===== src/rtl/sssp_level_sequencer.sv =====
// ---------------------------------------------------------------------------
// sssp_level_sequencer
//
// Purpose:
//   Drives one or more sssp_pipeline instances through BFS/SSSP levels.
//   A run first streams the vertex state into the pipeline BRAMs
//   (pipe_control=1). It then replays the edge stream once per level
//   (pipe_control=2) and counts the updates each level produces. After each
//   level it either advances current_level or stops. It stops on
//   convergence (no updates), on reaching cfg_max_level, or when the
//   pipeline fails to drain in time.
//
// Ports:
//   clk, rst          clock; synchronous active-high reset
//   start             pulse that begins a run (ignored while busy)
//   cfg_load_words    vertex words to load (sampled at start)
//   cfg_edge_words    edge words per level (sampled at start)
//   cfg_max_level     last level to process (sampled at start)
//   src_valid         upstream word valid
//   src_ready         sequencer accepts a word this cycle
//   level_start       one-cycle pulse: upstream must rewind the edge stream
//   pipe_control      0 idle, 1 load, 2 scatter
//   pipe_word_valid   accepted beat (src_valid & src_ready)
//   pipe_last_input   final accepted beat of a LOAD or SCATTER phase
//   current_level     level driven to the pipelines
//   pipe_valid_out    pipeline update strobe
//   pipe_last_out     pipeline has flushed the final beat
//   busy, done, error run status; done/error held until the next start
//   level_updates     updates counted in the current level (saturating)
// ---------------------------------------------------------------------------
module sssp_level_sequencer #(
    parameter int CNT_W         = 32,
    parameter int LEVEL_W       = 8,
    parameter int DRAIN_TIMEOUT = 64
) (
    input  logic               clk,
    input  logic               rst,
    input  logic               start,
    input  logic [CNT_W-1:0]   cfg_load_words,
    input  logic [CNT_W-1:0]   cfg_edge_words,
    input  logic [LEVEL_W-1:0] cfg_max_level,
    input  logic               src_valid,
    output logic               src_ready,
    output logic               level_start,
    output logic [1:0]         pipe_control,
    output logic               pipe_word_valid,
    output logic               pipe_last_input,
    output logic [LEVEL_W-1:0] current_level,
    input  logic               pipe_valid_out,
    input  logic               pipe_last_out,
    output logic               busy,
    output logic               done,
    output logic               error,
    output logic [CNT_W-1:0]   level_updates
);

    // One spare bit so the timer can reach DRAIN_TIMEOUT without wrapping.
    localparam int TMR_W = $clog2(DRAIN_TIMEOUT + 1) + 1;

    typedef enum logic [2:0] {
        S_IDLE,
        S_LOAD,
        S_SCATTER,
        S_DRAIN,
        S_NEXT,
        S_DONE
    } state_t;

    state_t             state;
    logic [CNT_W-1:0]   load_words;
    logic [CNT_W-1:0]   edge_words;
    logic [LEVEL_W-1:0] max_level;
    logic [CNT_W-1:0]   word_cnt;
    logic [TMR_W-1:0]   drain_timer;
    logic [CNT_W-1:0]   phase_words;
    logic               accept;
    logic               last_beat;
    logic               count_update;

    // Handshake and phase decode. All of it follows from the registered
    // state, so the pipelines see a stable control value for each cycle.
    // DRAIN and NEXT keep control at 2 because the pipeline gates its
    // output stage on the live control value.
    always_comb begin
        phase_words     = (state == S_LOAD) ? load_words : edge_words;
        src_ready       = (state == S_LOAD) || (state == S_SCATTER);
        accept          = src_valid && src_ready;
        last_beat       = accept && (word_cnt == phase_words - CNT_W'(1));
        pipe_word_valid = accept;
        pipe_last_input = last_beat;
        busy            = (state != S_IDLE) && (state != S_DONE);
        count_update    = pipe_valid_out && ((state == S_SCATTER) || (state == S_DRAIN));
        case (state)
            S_LOAD:                       pipe_control = 2'd1;
            S_SCATTER, S_DRAIN, S_NEXT:   pipe_control = 2'd2;
            default:                      pipe_control = 2'd0;
        endcase
    end

    // Level sequencing FSM. level_start is set on every transition into
    // SCATTER, so it is high during the first SCATTER cycle only.
    always_ff @(posedge clk) begin
        if (rst) begin
            state         <= S_IDLE;
            load_words    <= '0;
            edge_words    <= '0;
            max_level     <= '0;
            word_cnt      <= '0;
            drain_timer   <= '0;
            current_level <= '0;
            level_updates <= '0;
            level_start   <= 1'b0;
            done          <= 1'b0;
            error         <= 1'b0;
        end else begin
            level_start <= 1'b0;

            // The counter saturates rather than wrapping to zero, because a
            // wrap would look like convergence.
            if (count_update && (level_updates != '1)) begin
                level_updates <= level_updates + CNT_W'(1);
            end

            case (state)
                S_IDLE, S_DONE: begin
                    if (start) begin
                        load_words    <= cfg_load_words;
                        edge_words    <= cfg_edge_words;
                        max_level     <= cfg_max_level;
                        current_level <= '0;
                        word_cnt      <= '0;
                        drain_timer   <= '0;
                        level_updates <= '0;
                        done          <= 1'b0;
                        error         <= 1'b0;
                        if (cfg_load_words != '0) begin
                            state <= S_LOAD;
                        end else if (cfg_edge_words != '0) begin
                            state       <= S_SCATTER;
                            level_start <= 1'b1;
                        end else begin
                            state <= S_DONE;
                            done  <= 1'b1;
                        end
                    end
                end

                S_LOAD: begin
                    if (accept) begin
                        if (last_beat) begin
                            word_cnt <= '0;
                            if (edge_words != '0) begin
                                state       <= S_SCATTER;
                                level_start <= 1'b1;
                            end else begin
                                state <= S_DONE;
                                done  <= 1'b1;
                            end
                        end else begin
                            word_cnt <= word_cnt + CNT_W'(1);
                        end
                    end
                end

                S_SCATTER: begin
                    if (accept) begin
                        if (last_beat) begin
                            word_cnt    <= '0;
                            drain_timer <= '0;
                            state       <= S_DRAIN;
                        end else begin
                            word_cnt <= word_cnt + CNT_W'(1);
                        end
                    end
                end

                // Wait for the final beat to leave the pipeline. Updates
                // that arrive in the same cycle as pipe_last_out are
                // counted above.
                S_DRAIN: begin
                    if (pipe_last_out) begin
                        state <= S_NEXT;
                    end else if (drain_timer == TMR_W'(DRAIN_TIMEOUT)) begin
                        error <= 1'b1;
                        done  <= 1'b1;
                        state <= S_DONE;
                    end else begin
                        drain_timer <= drain_timer + TMR_W'(1);
                    end
                end

                // The max-level check runs before the increment, so
                // current_level never wraps.
                S_NEXT: begin
                    if ((level_updates == '0) || (current_level == max_level)) begin
                        state <= S_DONE;
                        done  <= 1'b1;
                    end else begin
                        current_level <= current_level + LEVEL_W'(1);
                        word_cnt      <= '0;
                        level_updates <= '0;
                        level_start   <= 1'b1;
                        state         <= S_SCATTER;
                    end
                end

                default: state <= S_IDLE;
            endcase
        end
    end

endmodule


===== config.mk =====
export PLATFORM = asap7
export DESIGN_NAME = sssp_level_sequencer
export DESIGN_NICKNAME = d
export VERILOG_FILES = /design/src/rtl/sssp_level_sequencer.sv
export SDC_FILE = /design/constraint.sdc
export NUM_CORES = 1
export LEC_CHECK = 0
export ABC_CLOCK_PERIOD_IN_PS = 525
export BUFFER_PORTS_ARGS = -buffer_cell BUFx2_ASAP7_75t_R
export CORE_MARGIN = 2
export CORE_UTILIZATION = 50
export CORNER = BC
export CTS_BUF_LIST = BUFx8_ASAP7_75t_R
export DETAILED_ROUTE_END_ITERATION = 10
export GPL_ROUTABILITY_DRIVEN = 0
export PLACE_DENSITY = 0.71
export SLEW_MARGIN = 10
export SYNTH_ARGS = -nofsm -noshare
export SYNTH_HDL_FRONTEND = slang
export SYNTH_SLANG_ARGS = --single-unit

===== constraint.sdc =====
# times in ps, capacitances in fF
create_clock -name clk -period 525 [get_ports clk]
set_input_delay 78.75 -clock clk [delete_from_list [all_inputs] [get_ports clk]]
set_output_delay 78.75 -clock clk [all_outputs]
set_load 5 [all_outputs]

==> out/qor.yml, run 1 <==
run_status:
  status: "finished, final reports clean"
timing:
  fin_skew_ps: 4.82
  hold-worst-slack_ps: 40.8
  hold_viol: 0
  rsz0062_at_grt: "false"
  final.setup.tns_ps: 0
  max_slew_margin: 0.283
  slew_violations: 0
  finalSetupViolCount: 0
  clock.fmax_mhz: 1950
  period_needed_ps: 513
  fin_crit_sh: 0.977
  tightestPinTransition_ps: 230
hold_path:
  hold_path_class: "flop to flop"
synthesis:
  ys_top_cells_by_area: "DFFHQNx1 (31%), NAND2x1 (7.1%), OA211x2 (6.6%)"
  netlist_area_um2: 147
  yosys_warnings: 1
  synth-seq-cells: 158
  synthFlopType: "DFFHQNx1"
  synth_cell_type_count: 38
  synth_top_area_share: 0.313
  synthArstFlopShare: 0
  synth_area_leader_cell: "DFFHQNx1"
  syn_inst: 1170
  ys_seq_area_frac: 0.313
  syn-mean-instance-area_um2: 0.126
  syn_nets: 1248
critical_path:
  path_delay_family: "simple AND/OR/NAND/NOR gates"
  worst_setup_path_end_kind: "output port"
  max_stage_delay_ps: 41
  cp_num_buf_inv: 4
  crit_type: "flop to output port"
  critPathLaunchType: "flop"
  path_cells: "INVx2 -> OR3x1 -> BUFx3 -> AO21x1 -> AND5x1 -> AND4x1 -> XNOR2x2 -> OR5x1 -> OR4x1 -> OR2x2 -> INVx1 -> BUFx2"
  slowest_stage: "DFFHQNx1"
  worstPathRequired_ps: 446
  arrival_ps: 434
  worstPathMaxFanout: 28
global_route:
  grt_pass1_wl_mm: 5.25
  first_global_vias: 9829
  grt_usage: 0.0887
  grt-ovfl-total: 0
  grt_max_degree: 93
pwr:
  p_clk_frac: 0.148
  power.leakage_uw: 0.102
  vdd_drop_max_v: 0.00521
  comb_power_share: 0.578
  seqPwrFrac: 0.274
  powerDensity_nw_per_um2: 15500
  switchingPower_uw: 1020
  p_sw_frac: 0.407
  p_int_uw: 1480
finish:
  layout-drive-gt1-share: 0.355
  areaGrowthSynthToFinish_pct: 9.53
  nets: 1331
  antenna_cells: 0
  final_common_cell: "DFFHQNx1"
  final_cells: 1390
  layout_common_cells: "DFFHQNx1 (157), BUFx2 (126), NAND2x1 (118), INVx1 (99), OA211x2 (83)"
  fill_cells: 1535
cts:
  cts_buffers: 17
  clock_path_buffers: 2
  path_clk_slew_ps: 15
  hold_buffers: 0
  insertion_delay_ps: 51
  root_buffer: "BUFx8"
  clock_sinks: 158
  cts_max_level: 4
  cts_tree: "built"
drt:
  ant_nets: 0
  wl_m3_mm: 1.55
  wl_m2_mm: 1.47
  drt-vias-per-instance: 8.17
  drtPass1Iterations: 5
  drc: 0
  drt_wl_total_mm: 3.41
  route.vias.total: 11400
  dr.first_iter.drc_count: 430
  post_drt_wl_per_cell_um: 2.45
  wl_m4_um: 302
floorplan:
  core-area_um2: 286
  die_y_um: 21.2
  start_util: 0.516
  die_width_um: 21.2
  rows: 62
  top_level_ports: 127
  die-area_um2: 448
place:
  place.detailed.hpwl_mm: 2.64
  numPortBuffers: 126
  placed_cells: 1357
job:
  max_cap_violations: 0
## Yosys cell counts (9+ instances only)
cell / count
OA211x2: 83
OR4x1: 47
AO21x1: 68
DFFHQNx1: 158
BUFx2: 68
OR2x2: 28
AND2x2: 52
OR5x1: 29
OA31x2: 9
OAI21x1: 18
AND3x1: 72
AO31x2: 10
INVx1: 98
AO32x1: 9
AND4x1: 56
NAND2x1: 119
NOR3x1: 10
XNOR2x2: 52
AND5x1: 25
OA21x2: 17
OR3x1: 47
NOR2x1: 17
XOR2x2: 21
AOI21x1: 19
## worst register-to-register path: stages (launching register included)
cell	delay, ps
DFFHQNx1	41
INVx2	34
OR3x1	28
BUFx3	34
AO21x1	39
AND5x1	39
AND4x1	29
XNOR2x2	27
OR5x1	32
OR4x1	29
OA21x2	29
OA21x2	34
BUFx3	33
AND2x2	25
## worst paths after layout
check / cells past startpoint / endpoint / slack [ps] / startpoint
min reg2reg: 1 / level_updates[31] / 41 / level_updates[31]
max: 12 / pipe_last_input / 12 / state[1]
max reg2reg: 13 / word_cnt[30] / 67 / state[1]
min: 1 / level_updates[31] / 41 / level_updates[31]
## power by group through the flow
| stage | registers (uW) | logic, uW | clock network (uW) |
|---|---|---|---|
| after floorplan | 679 | 1300 | 0 |
| after global placement | 702 | 1420 | 0 |
| after detailed placement | 701 | 1420 | 0 |
| after CTS | 686 | 1420 | 373 |
| after global routing | 689 | 1490 | 387 |
| final | 685 | 1440 | 370 |
## cells by family after synthesis
| group | after synthesis | synth area share |
|---|---|---|
| and+or+nand+nor | 507 | 0.329 |
| AOI/OAI and AO/OA | 257 | 0.209 |
| adders and majority gates | 1 | 0.000891 |
| buffers and inverters | 173 | 0.0675 |
| xor gates and xnor gates | 74 | 0.0807 |
| DFF | 158 | 0.313 |
## flip-flops by register name, summed over array words and instances (netlist names)
signal	flops
error	1
level_updates	32
word_cnt	32
drain_timer	8
max_level	8
done	1
edge_words	32
current_level	8
level_start	1
load_words	32
state	3
## stage by stage
stage / area [um^2] / setup slack, ps / util / power, uW
3_3_place_gp: 156 / 63.4 / 0.546 / 2120
6_report: 161 / 12.1 / 0.565 / 2500
5_1_grt: 161 / 0.617 / 0.565 / 2570
2_1_floorplan: 147 / 109 / - / 1980
4_1_cts: 161 / 3.14 / 0.564 / 2480
3_5_place_dp: 156 / 61.8 / 0.546 / 2120
## layout make-up
type,count,area (um^2),share of cell area
well taps,124,3.62,0.0224
clock buffers,18,3.15,0.0195
clock inverters,14,2.19,0.0136
multi-input cells,839,91.3,0.566
flip-flops and latches,158,46.1,0.286
inverters,100,4.40,0.0273
repair buffers,137,10.6,0.0654
## metal layers
layer,global-route usage,up-vias,part of all wire
M1,-,4420,-
M2,0.223,6118,0.43
M3,0.163,711,0.45
M4,0.0265,107,0.089
M5,0.0198,2,0.026
M6,0,2,0
M7,0,-,0
## repair_timing
| action | in CTS | in global routing |
|---|---|---|
| endpoints found under the setup margin | 0 | 1 |
| endpoints found under the hold margin | 0 | 0 |
| setup buffers | 0 | 1 |
| resized for setup | 0 | 1 |
Note: power is estimated with default switching activity, not from simulation.
==> run 2, diff against run 1 <==
--- a/config.mk
+++ b/config.mk
@@ -7,13 +7,15 @@
 export LEC_CHECK = 0
 export ABC_CLOCK_PERIOD_IN_PS = 525
 export BUFFER_PORTS_ARGS = -buffer_cell BUFx2_ASAP7_75t_R
+export CELL_PAD_IN_SITES_DETAIL_PLACEMENT = 0
+export CELL_PAD_IN_SITES_GLOBAL_PLACEMENT = 1
 export CORE_MARGIN = 2
-export CORE_UTILIZATION = 50
+export CORE_UTILIZATION = 48
 export CORNER = BC
 export CTS_BUF_LIST = BUFx8_ASAP7_75t_R
 export DETAILED_ROUTE_END_ITERATION = 10
 export GPL_ROUTABILITY_DRIVEN = 0
-export PLACE_DENSITY = 0.71
+export PLACE_DENSITY_LB_ADDON = 0.1
 export SLEW_MARGIN = 10
 export SYNTH_ARGS = -nofsm -noshare
 export SYNTH_HDL_FRONTEND = slang
==> run 2 against run 1 <==
Critical path depth decreased by 1. Total power decreased by 0.23%. First-iteration DRC count decreased by 11%. Combinational power about the same. Largest cell class unchanged.
==> out/qor.yml, run 2 (synthesized netlist as in run 1, its figures left out) <==
critical_path:
  cp_num_buf_inv: 3
  crit_start: "state[2]"
  max_stage_delay_ps: 44
  cp_common_cell: "AND5x1"
  path_delay_family: "simple AND/OR/NAND/NOR gates"
  arrival_ps: 432
  r2r_end: "word_cnt[23]"
  crit_cells: 11
  cp-endpoint: "pipe_last_input"
  rrSetupSlack_ps: 59
  worstPathRequired_ps: 446
  worstPathMaxFanout: 50
  critPathLaunchType: "flop"
  crit_type: "flop to output port"
  reg2reg_depth: 11
  rr_startpoint: "state[2]"
  worst_setup_path_end_kind: "output port"
  slowest_stage: "BUFx3"
  path_cells: "BUFx3 -> AND5x1 -> OA222x2 -> AND5x1 -> AND4x1 -> XNOR2x2 -> OR5x1 -> OR4x1 -> OR2x2 -> INVx1 -> BUFx2"
finish:
  antenna_cells: 0
  layout-drive-gt1-share: 0.354
  final_common_cell: "DFFHQNx1"
  areaGrowthSynthToFinish_pct: 9.05
  nets: 1332
  layout_common_cells: "DFFHQNx1 (158), BUFx2 (126), NAND2x1 (118), INVx1 (100), OA211x2 (83)"
  fill_cells: 1678
  final_cells: 1395
drt:
  ant_nets: 0
  post_drt_wl_per_cell_um: 2.60
  route.vias.total: 11400
  drc: 0
  drtPass1Iterations: 4
  dr.first_iter.drc_count: 384
  drt-vias-per-instance: 8.14
  drt_wl_total_mm: 3.63
timing:
  period_needed_ps: 511
  final.setup.tns_ps: 0
  tightestPinTransition_ps: 181
  fin_crit_sh: 0.974
  hold-worst-slack_ps: 42.6
  slew_violations: 0
  hold_viol: 0
  finalSetupViolCount: 0
  fin_skew_ps: 5.65
  rsz0062_at_grt: "false"
  max_slew_margin: 0.433
  clock.fmax_mhz: 1960
place:
  placed_cells: 1363
  place.detailed.hpwl_mm: 2.83
  numPortBuffers: 126
pwr:
  powerDensity_nw_per_um2: 15500
  seqPwrFrac: 0.275
  p_sw_frac: 0.407
  power.leakage_uw: 0.102
  p_int_uw: 1480
  power_uw: 2490
  switchingPower_uw: 1020
  p_clk_frac: 0.147
  vdd_drop_max_v: 0.00369
  comb_power_share: 0.578
global_route:
  grt-ovfl-total: 0
  grt_max_degree: 76
  grt_pass1_wl_mm: 5.49
  grt_usage: 0.0930
  first_global_vias: 9808
hold_path:
  min-delay-start: "level_updates[31]"
  hold_path_class: "flop to flop"
floorplan:
  die-area_um2: 463
  die_width_um: 21.5
  start_util: 0.489
  die_y_um: 21.5
  core-area_um2: 301
  rows: 64
  top_level_ports: 127
cts:
  cts_setup_buffers: 0
  cts_buffers: 17
  path_clk_slew_ps: 15
  root_buffer: "BUFx8"
  clock_path_buffers: 2
  cts_max_level: 4
  cts_tree: "built"
  insertion_delay_ps: 52
  clock_sinks: 158
run_status:
  status: "finished, final reports clean"
job:
  max_cap_violations: 0
-- run 2: what timing repair did --
action / CTS / global route
hold buffers: 0 / 0
setup endpoints to repair: 0 / 1
resized for setup: 0 / 1
-- run 2: layer usage --
metal,track usage,vias up,routed length (um)
M1,-,4422,-
M2,0.241,6180,1630
M3,0.160,637,1550
M4,0.0371,109,365
M5,0.0173,2,87
M6,0,0,0
M7,0,-,0
-- run 2: worst min path at each step --
stage	endpoint	slack [ps]	depth (start not counted)
6_report	level_updates[31]	43	1
5_1_grt	max_level[1]	43	2
4_1_cts	level_updates[31]	42	1
2_1_floorplan	level_updates[31]	38	1
3_5_place_dp	level_updates[31]	42	1
3_3_place_gp	level_updates[31]	42	1
-- run 2: stage by stage --
| stage | util | area [um^2] | setup WS (ps) |
|---|---|---|---|
| after floorplan | - | 147 | 109 |
| after global placement | 0.517 | 156 | 67.1 |
| after detailed placement | 0.517 | 156 | 63.5 |
| after CTS | 0.533 | 161 | 14.2 |
| after global routing | 0.533 | 161 | 0.293 |
| final | 0.533 | 161 | 13.8 |
-- run 2: power groups by stage --
stage | Combinational (uW) | Clock (uW) | Sequential (uW)
finish | 1440 | 366 | 686
global route | 1500 | 384 | 691
CTS | 1430 | 371 | 685
detailed placement | 1430 | 0 | 700
global placement | 1430 | 0 | 701
floorplan | 1300 | 0 | 679
-- run 2: layout make-up --
| class | instances | area, um^2 | area share |
|---|---|---|---|
| clock buffers | 19 | 3.32 | 0.0207 |
| clock inverters | 13 | 1.33 | 0.00826 |
| inverters | 100 | 4.42 | 0.0275 |
| multi-input cells | 839 | 91.3 | 0.569 |
| flip-flops and latches | 158 | 46.1 | 0.287 |
| well taps | 128 | 3.73 | 0.0232 |
| repair buffers | 138 | 10.4 | 0.0648 |
==> run 3, diff against run 2 <==
--- a/config.mk
+++ b/config.mk
@@ -5,17 +5,18 @@
 export SDC_FILE = /design/constraint.sdc
 export NUM_CORES = 1
 export LEC_CHECK = 0
+export ABC_AREA = 1
 export ABC_CLOCK_PERIOD_IN_PS = 525
 export BUFFER_PORTS_ARGS = -buffer_cell BUFx2_ASAP7_75t_R
 export CELL_PAD_IN_SITES_DETAIL_PLACEMENT = 0
 export CELL_PAD_IN_SITES_GLOBAL_PLACEMENT = 1
 export CORE_MARGIN = 2
-export CORE_UTILIZATION = 48
+export CORE_UTILIZATION = 49
 export CORNER = BC
 export CTS_BUF_LIST = BUFx8_ASAP7_75t_R
 export DETAILED_ROUTE_END_ITERATION = 10
 export GPL_ROUTABILITY_DRIVEN = 0
-export PLACE_DENSITY_LB_ADDON = 0.1
+export PLACE_DENSITY = 0.88
 export SLEW_MARGIN = 10
 export SYNTH_ARGS = -nofsm -noshare
 export SYNTH_HDL_FRONTEND = slang
==> run 3 against run 2 <==
Flip-flop and latch count stayed put. Maximum frequency rose by 0.13%. Synthesized cell count grew 32%. Clock skew up 5.5 ps. Wire length grew 13%. Sequential power decreased by 4.5%. Hold slack lost 3.1 ps. Clock power barely moved. Via count grew 18%. Synthesized area up 25%. Global-route usage is 0.41 points lower. Count of clock-buffer cells in the layout is the same.
==> out/qor.yml, run 3 <==
pwr:
  vdd_drop_max_v: 0.00491
  switchingPower_uw: 1730
  seqPwrFrac: 0.199
  comb_power_share: 0.691
  p_clk_frac: 0.111
  p_int_uw: 1570
  p_sw_frac: 0.524
  power.leakage_uw: 0.127
  powerDensity_nw_per_um2: 16500
timing:
  hold_viol: 0
  finalSetupViolCount: 0
  period_needed_ps: 511
  max_slew_margin: 0.563
  clock.fmax_mhz: 1960
  fin_crit_sh: 0.972
  final.setup.tns_ps: 0
  tightestPinTransition_ps: 140
  fin_skew_ps: 11.1
  slew_violations: 0
  hold-worst-slack_ps: 39.5
finish:
  final_cells: 1813
  areaGrowthSynthToFinish_pct: 8.38
  antenna_cells: 0
  layout-drive-gt1-share: 0.284
  layout_common_cells: "NAND2x1 (255), INVx1 (187), DFFHQNx1 (156), NOR2x1 (151), BUFx2 (126)"
  final_common_cell: "NAND2x1"
  nets: 1736
  multi_input_area_um2: 124
  seqCellArea_um2: 46.1
  post-route-util: 0.539
  fill_cells: 1986
global_route:
  first_global_vias: 12100
  grt-ovfl-total: 0
  grt_usage: 0.0890
  grt_pass1_wl_mm: 6.34
  grt_max_degree: 65
synthesis:
  synth_cell_type_count: 36
  synth_top_area_share: 0.250
  synthFlopType: "DFFHQNx1"
  yosys_warnings: 1
  ys_seq_area_frac: 0.250
  syn_nets: 1621
  netlist_area_um2: 184
  yosysMostFrequentCell: "NAND2x1"
  syn-mean-instance-area_um2: 0.119
  ys_top_cells_by_count: "NAND2x1 (258), INVx1 (186), DFFHQNx1 (158), NOR2x1 (152), OAI21x1 (120)"
  synthArstFlopShare: 0
  syn_inst: 1543
  synth-seq-cells: 158
  synth_area_leader_cell: "DFFHQNx1"
  ys_top_cells_by_area: "DFFHQNx1 (25%), NAND2x1 (12%), OAI21x1 (7.6%)"
floorplan:
  die_y_um: 23.4
  die-area_um2: 547
  rows: 71
  top_level_ports: 127
  core-area_um2: 371
  start_util: 0.497
  die_width_um: 23.4
critical_path:
  worstPathMaxFanout: 18
  rrSetupSlack_ps: 56
  reg2reg_depth: 19
  slowest_stage: "DFFHQNx2"
  rr_startpoint: "state[0]"
  max_stage_delay_ps: 53
  arrival_ps: 432
  cp_common_cell: "NAND2x1"
  r2r_end: "word_cnt[1]"
  critPathLaunchType: "flop"
  worstPathRequired_ps: 446
  worst_setup_path_end_kind: "output port"
  crit_type: "flop to output port"
  path_cells: "INVx2 -> NAND2x2 -> BUFx6f -> OAI21x1 -> NAND2x1 -> NOR2x1 -> NAND2x1 -> NOR2x1 -> NAND2x1 -> OAI21x1 -> NAND2x1 -> AND5x1 -> NAND2x1 -> NOR2x1 -> NAND3x1 -> NOR2x1 -> BUFx2"
cts:
  path_clk_slew_ps: 15
  cts_tree: "built"
  insertion_delay_ps: 58
  cts_max_level: 4
  root_buffer: "BUFx8"
  clock_sinks: 158
  cts_buffers: 17
  clock_path_buffers: 2
drt:
  drc: 0
  drt-vias-per-instance: 7.36
  dr.first_iter.drc_count: 330
  drt_wl_total_mm: 4.09
  route.vias.total: 13300
  post_drt_wl_per_cell_um: 2.26
  drtPass1Iterations: 4
  ant_nets: 0
place:
  place.detailed.hpwl_mm: 3.37
  numPortBuffers: 126
  placed_cells: 1770
hold_path:
  min-delay-start: "level_updates[31]"
  whs_path_depth: 1
  hold_path_class: "flop to flop"
  min_to: "level_updates[31]"
job:
  max_cap_violations: 0
run_status:
  status: "finished, final reports clean"
[run 3: cell count changes after synthesis, moves of 24 or more]
cell     delta
AND4x1     -24
AOI21x1    +35
BUFx2      -30
INVx1      +88
NAND2x1   +139
NAND3x1    +65
NOR2x1    +135
NOR2x2     +40
OAI21x1   +102
OR2x2      -26
OR3x1      -46
OR5x1      -25
XNOR2x2    -37
XOR2x2     +44
[run 3: cells by family (layout without fill, tap and decap cells)]
family,count (synthesis),after routing,share of synthesized area
flops,158,158,0.250
compound gates,328,328,0.201
xor+xnor,80,80,0.0696
simple gates,723,723,0.401
buf+inv,254,382,0.0786
[run 3: metal layers]
metal  GRT usage  wire length, um
M5        0.0199              105
M2         0.215             1710
M4        0.0339              390
M7             0                0
M6             0                0
M3         0.165             1890
[run 3: how the worst max path moves through the flow]
stage                   from              end  depth (start not counted)
floorplan           state[2]  pipe_last_input                         16
global placement    state[2]  pipe_last_input                         17
detailed placement  state[2]  pipe_last_input                         17
CTS                 state[0]  pipe_last_input                         17
global route        state[2]  pipe_last_input                         16
finish              state[0]  pipe_last_input                         17
[run 3: timing repair]
item	4_1_cts	5_1_grt
setup endpoints to repair	1	1
resized for setup	3	7
pin swaps	2	0
setup buffers	3	8
hold buffers	0	0
[run 3: power by group through the flow]
stage / clock network [uW] / registers, uW / logic, uW
2_1_floorplan: 0 / 656 / 2070
3_3_place_gp: 0 / 669 / 2230
3_5_place_dp: 0 / 669 / 2240
4_1_cts: 369 / 654 / 2260
5_1_grt: 386 / 660 / 2370
6_report: 366 / 655 / 2280
[run 3: worst max-delay path: cells and delay by family (launching register included)]
kind            cells  cell delay (ps)
compound gates      2               21
buf+inv             3               65
flops               1               53
simple gates       12              227
[run 3: area by class of cell]
cell class / instances / share of cell area
tap: 142 / 0.0207
sequential: 158 / 0.231
timing repair buffer: 158 / 0.0616
multi-input combinational: 1131 / 0.621
clock inverter: 13 / 0.00657
inverter: 192 / 0.0429
clock buffer: 19 / 0.0166
[run 3: stage by stage]
| stage | total power, uW | instance area, um^2 | setup slack (ps) |
|---|---|---|---|
| after floorplan | 2730 | 184 | 95.8 |
| after global placement | 2900 | 194 | 43.0 |
| after detailed placement | 2910 | 194 | 38.5 |
| after CTS | 3280 | 199 | 0.337 |
| after global routing | 3420 | 200 | -0.296 |
| final | 3300 | 200 | 14.5 |
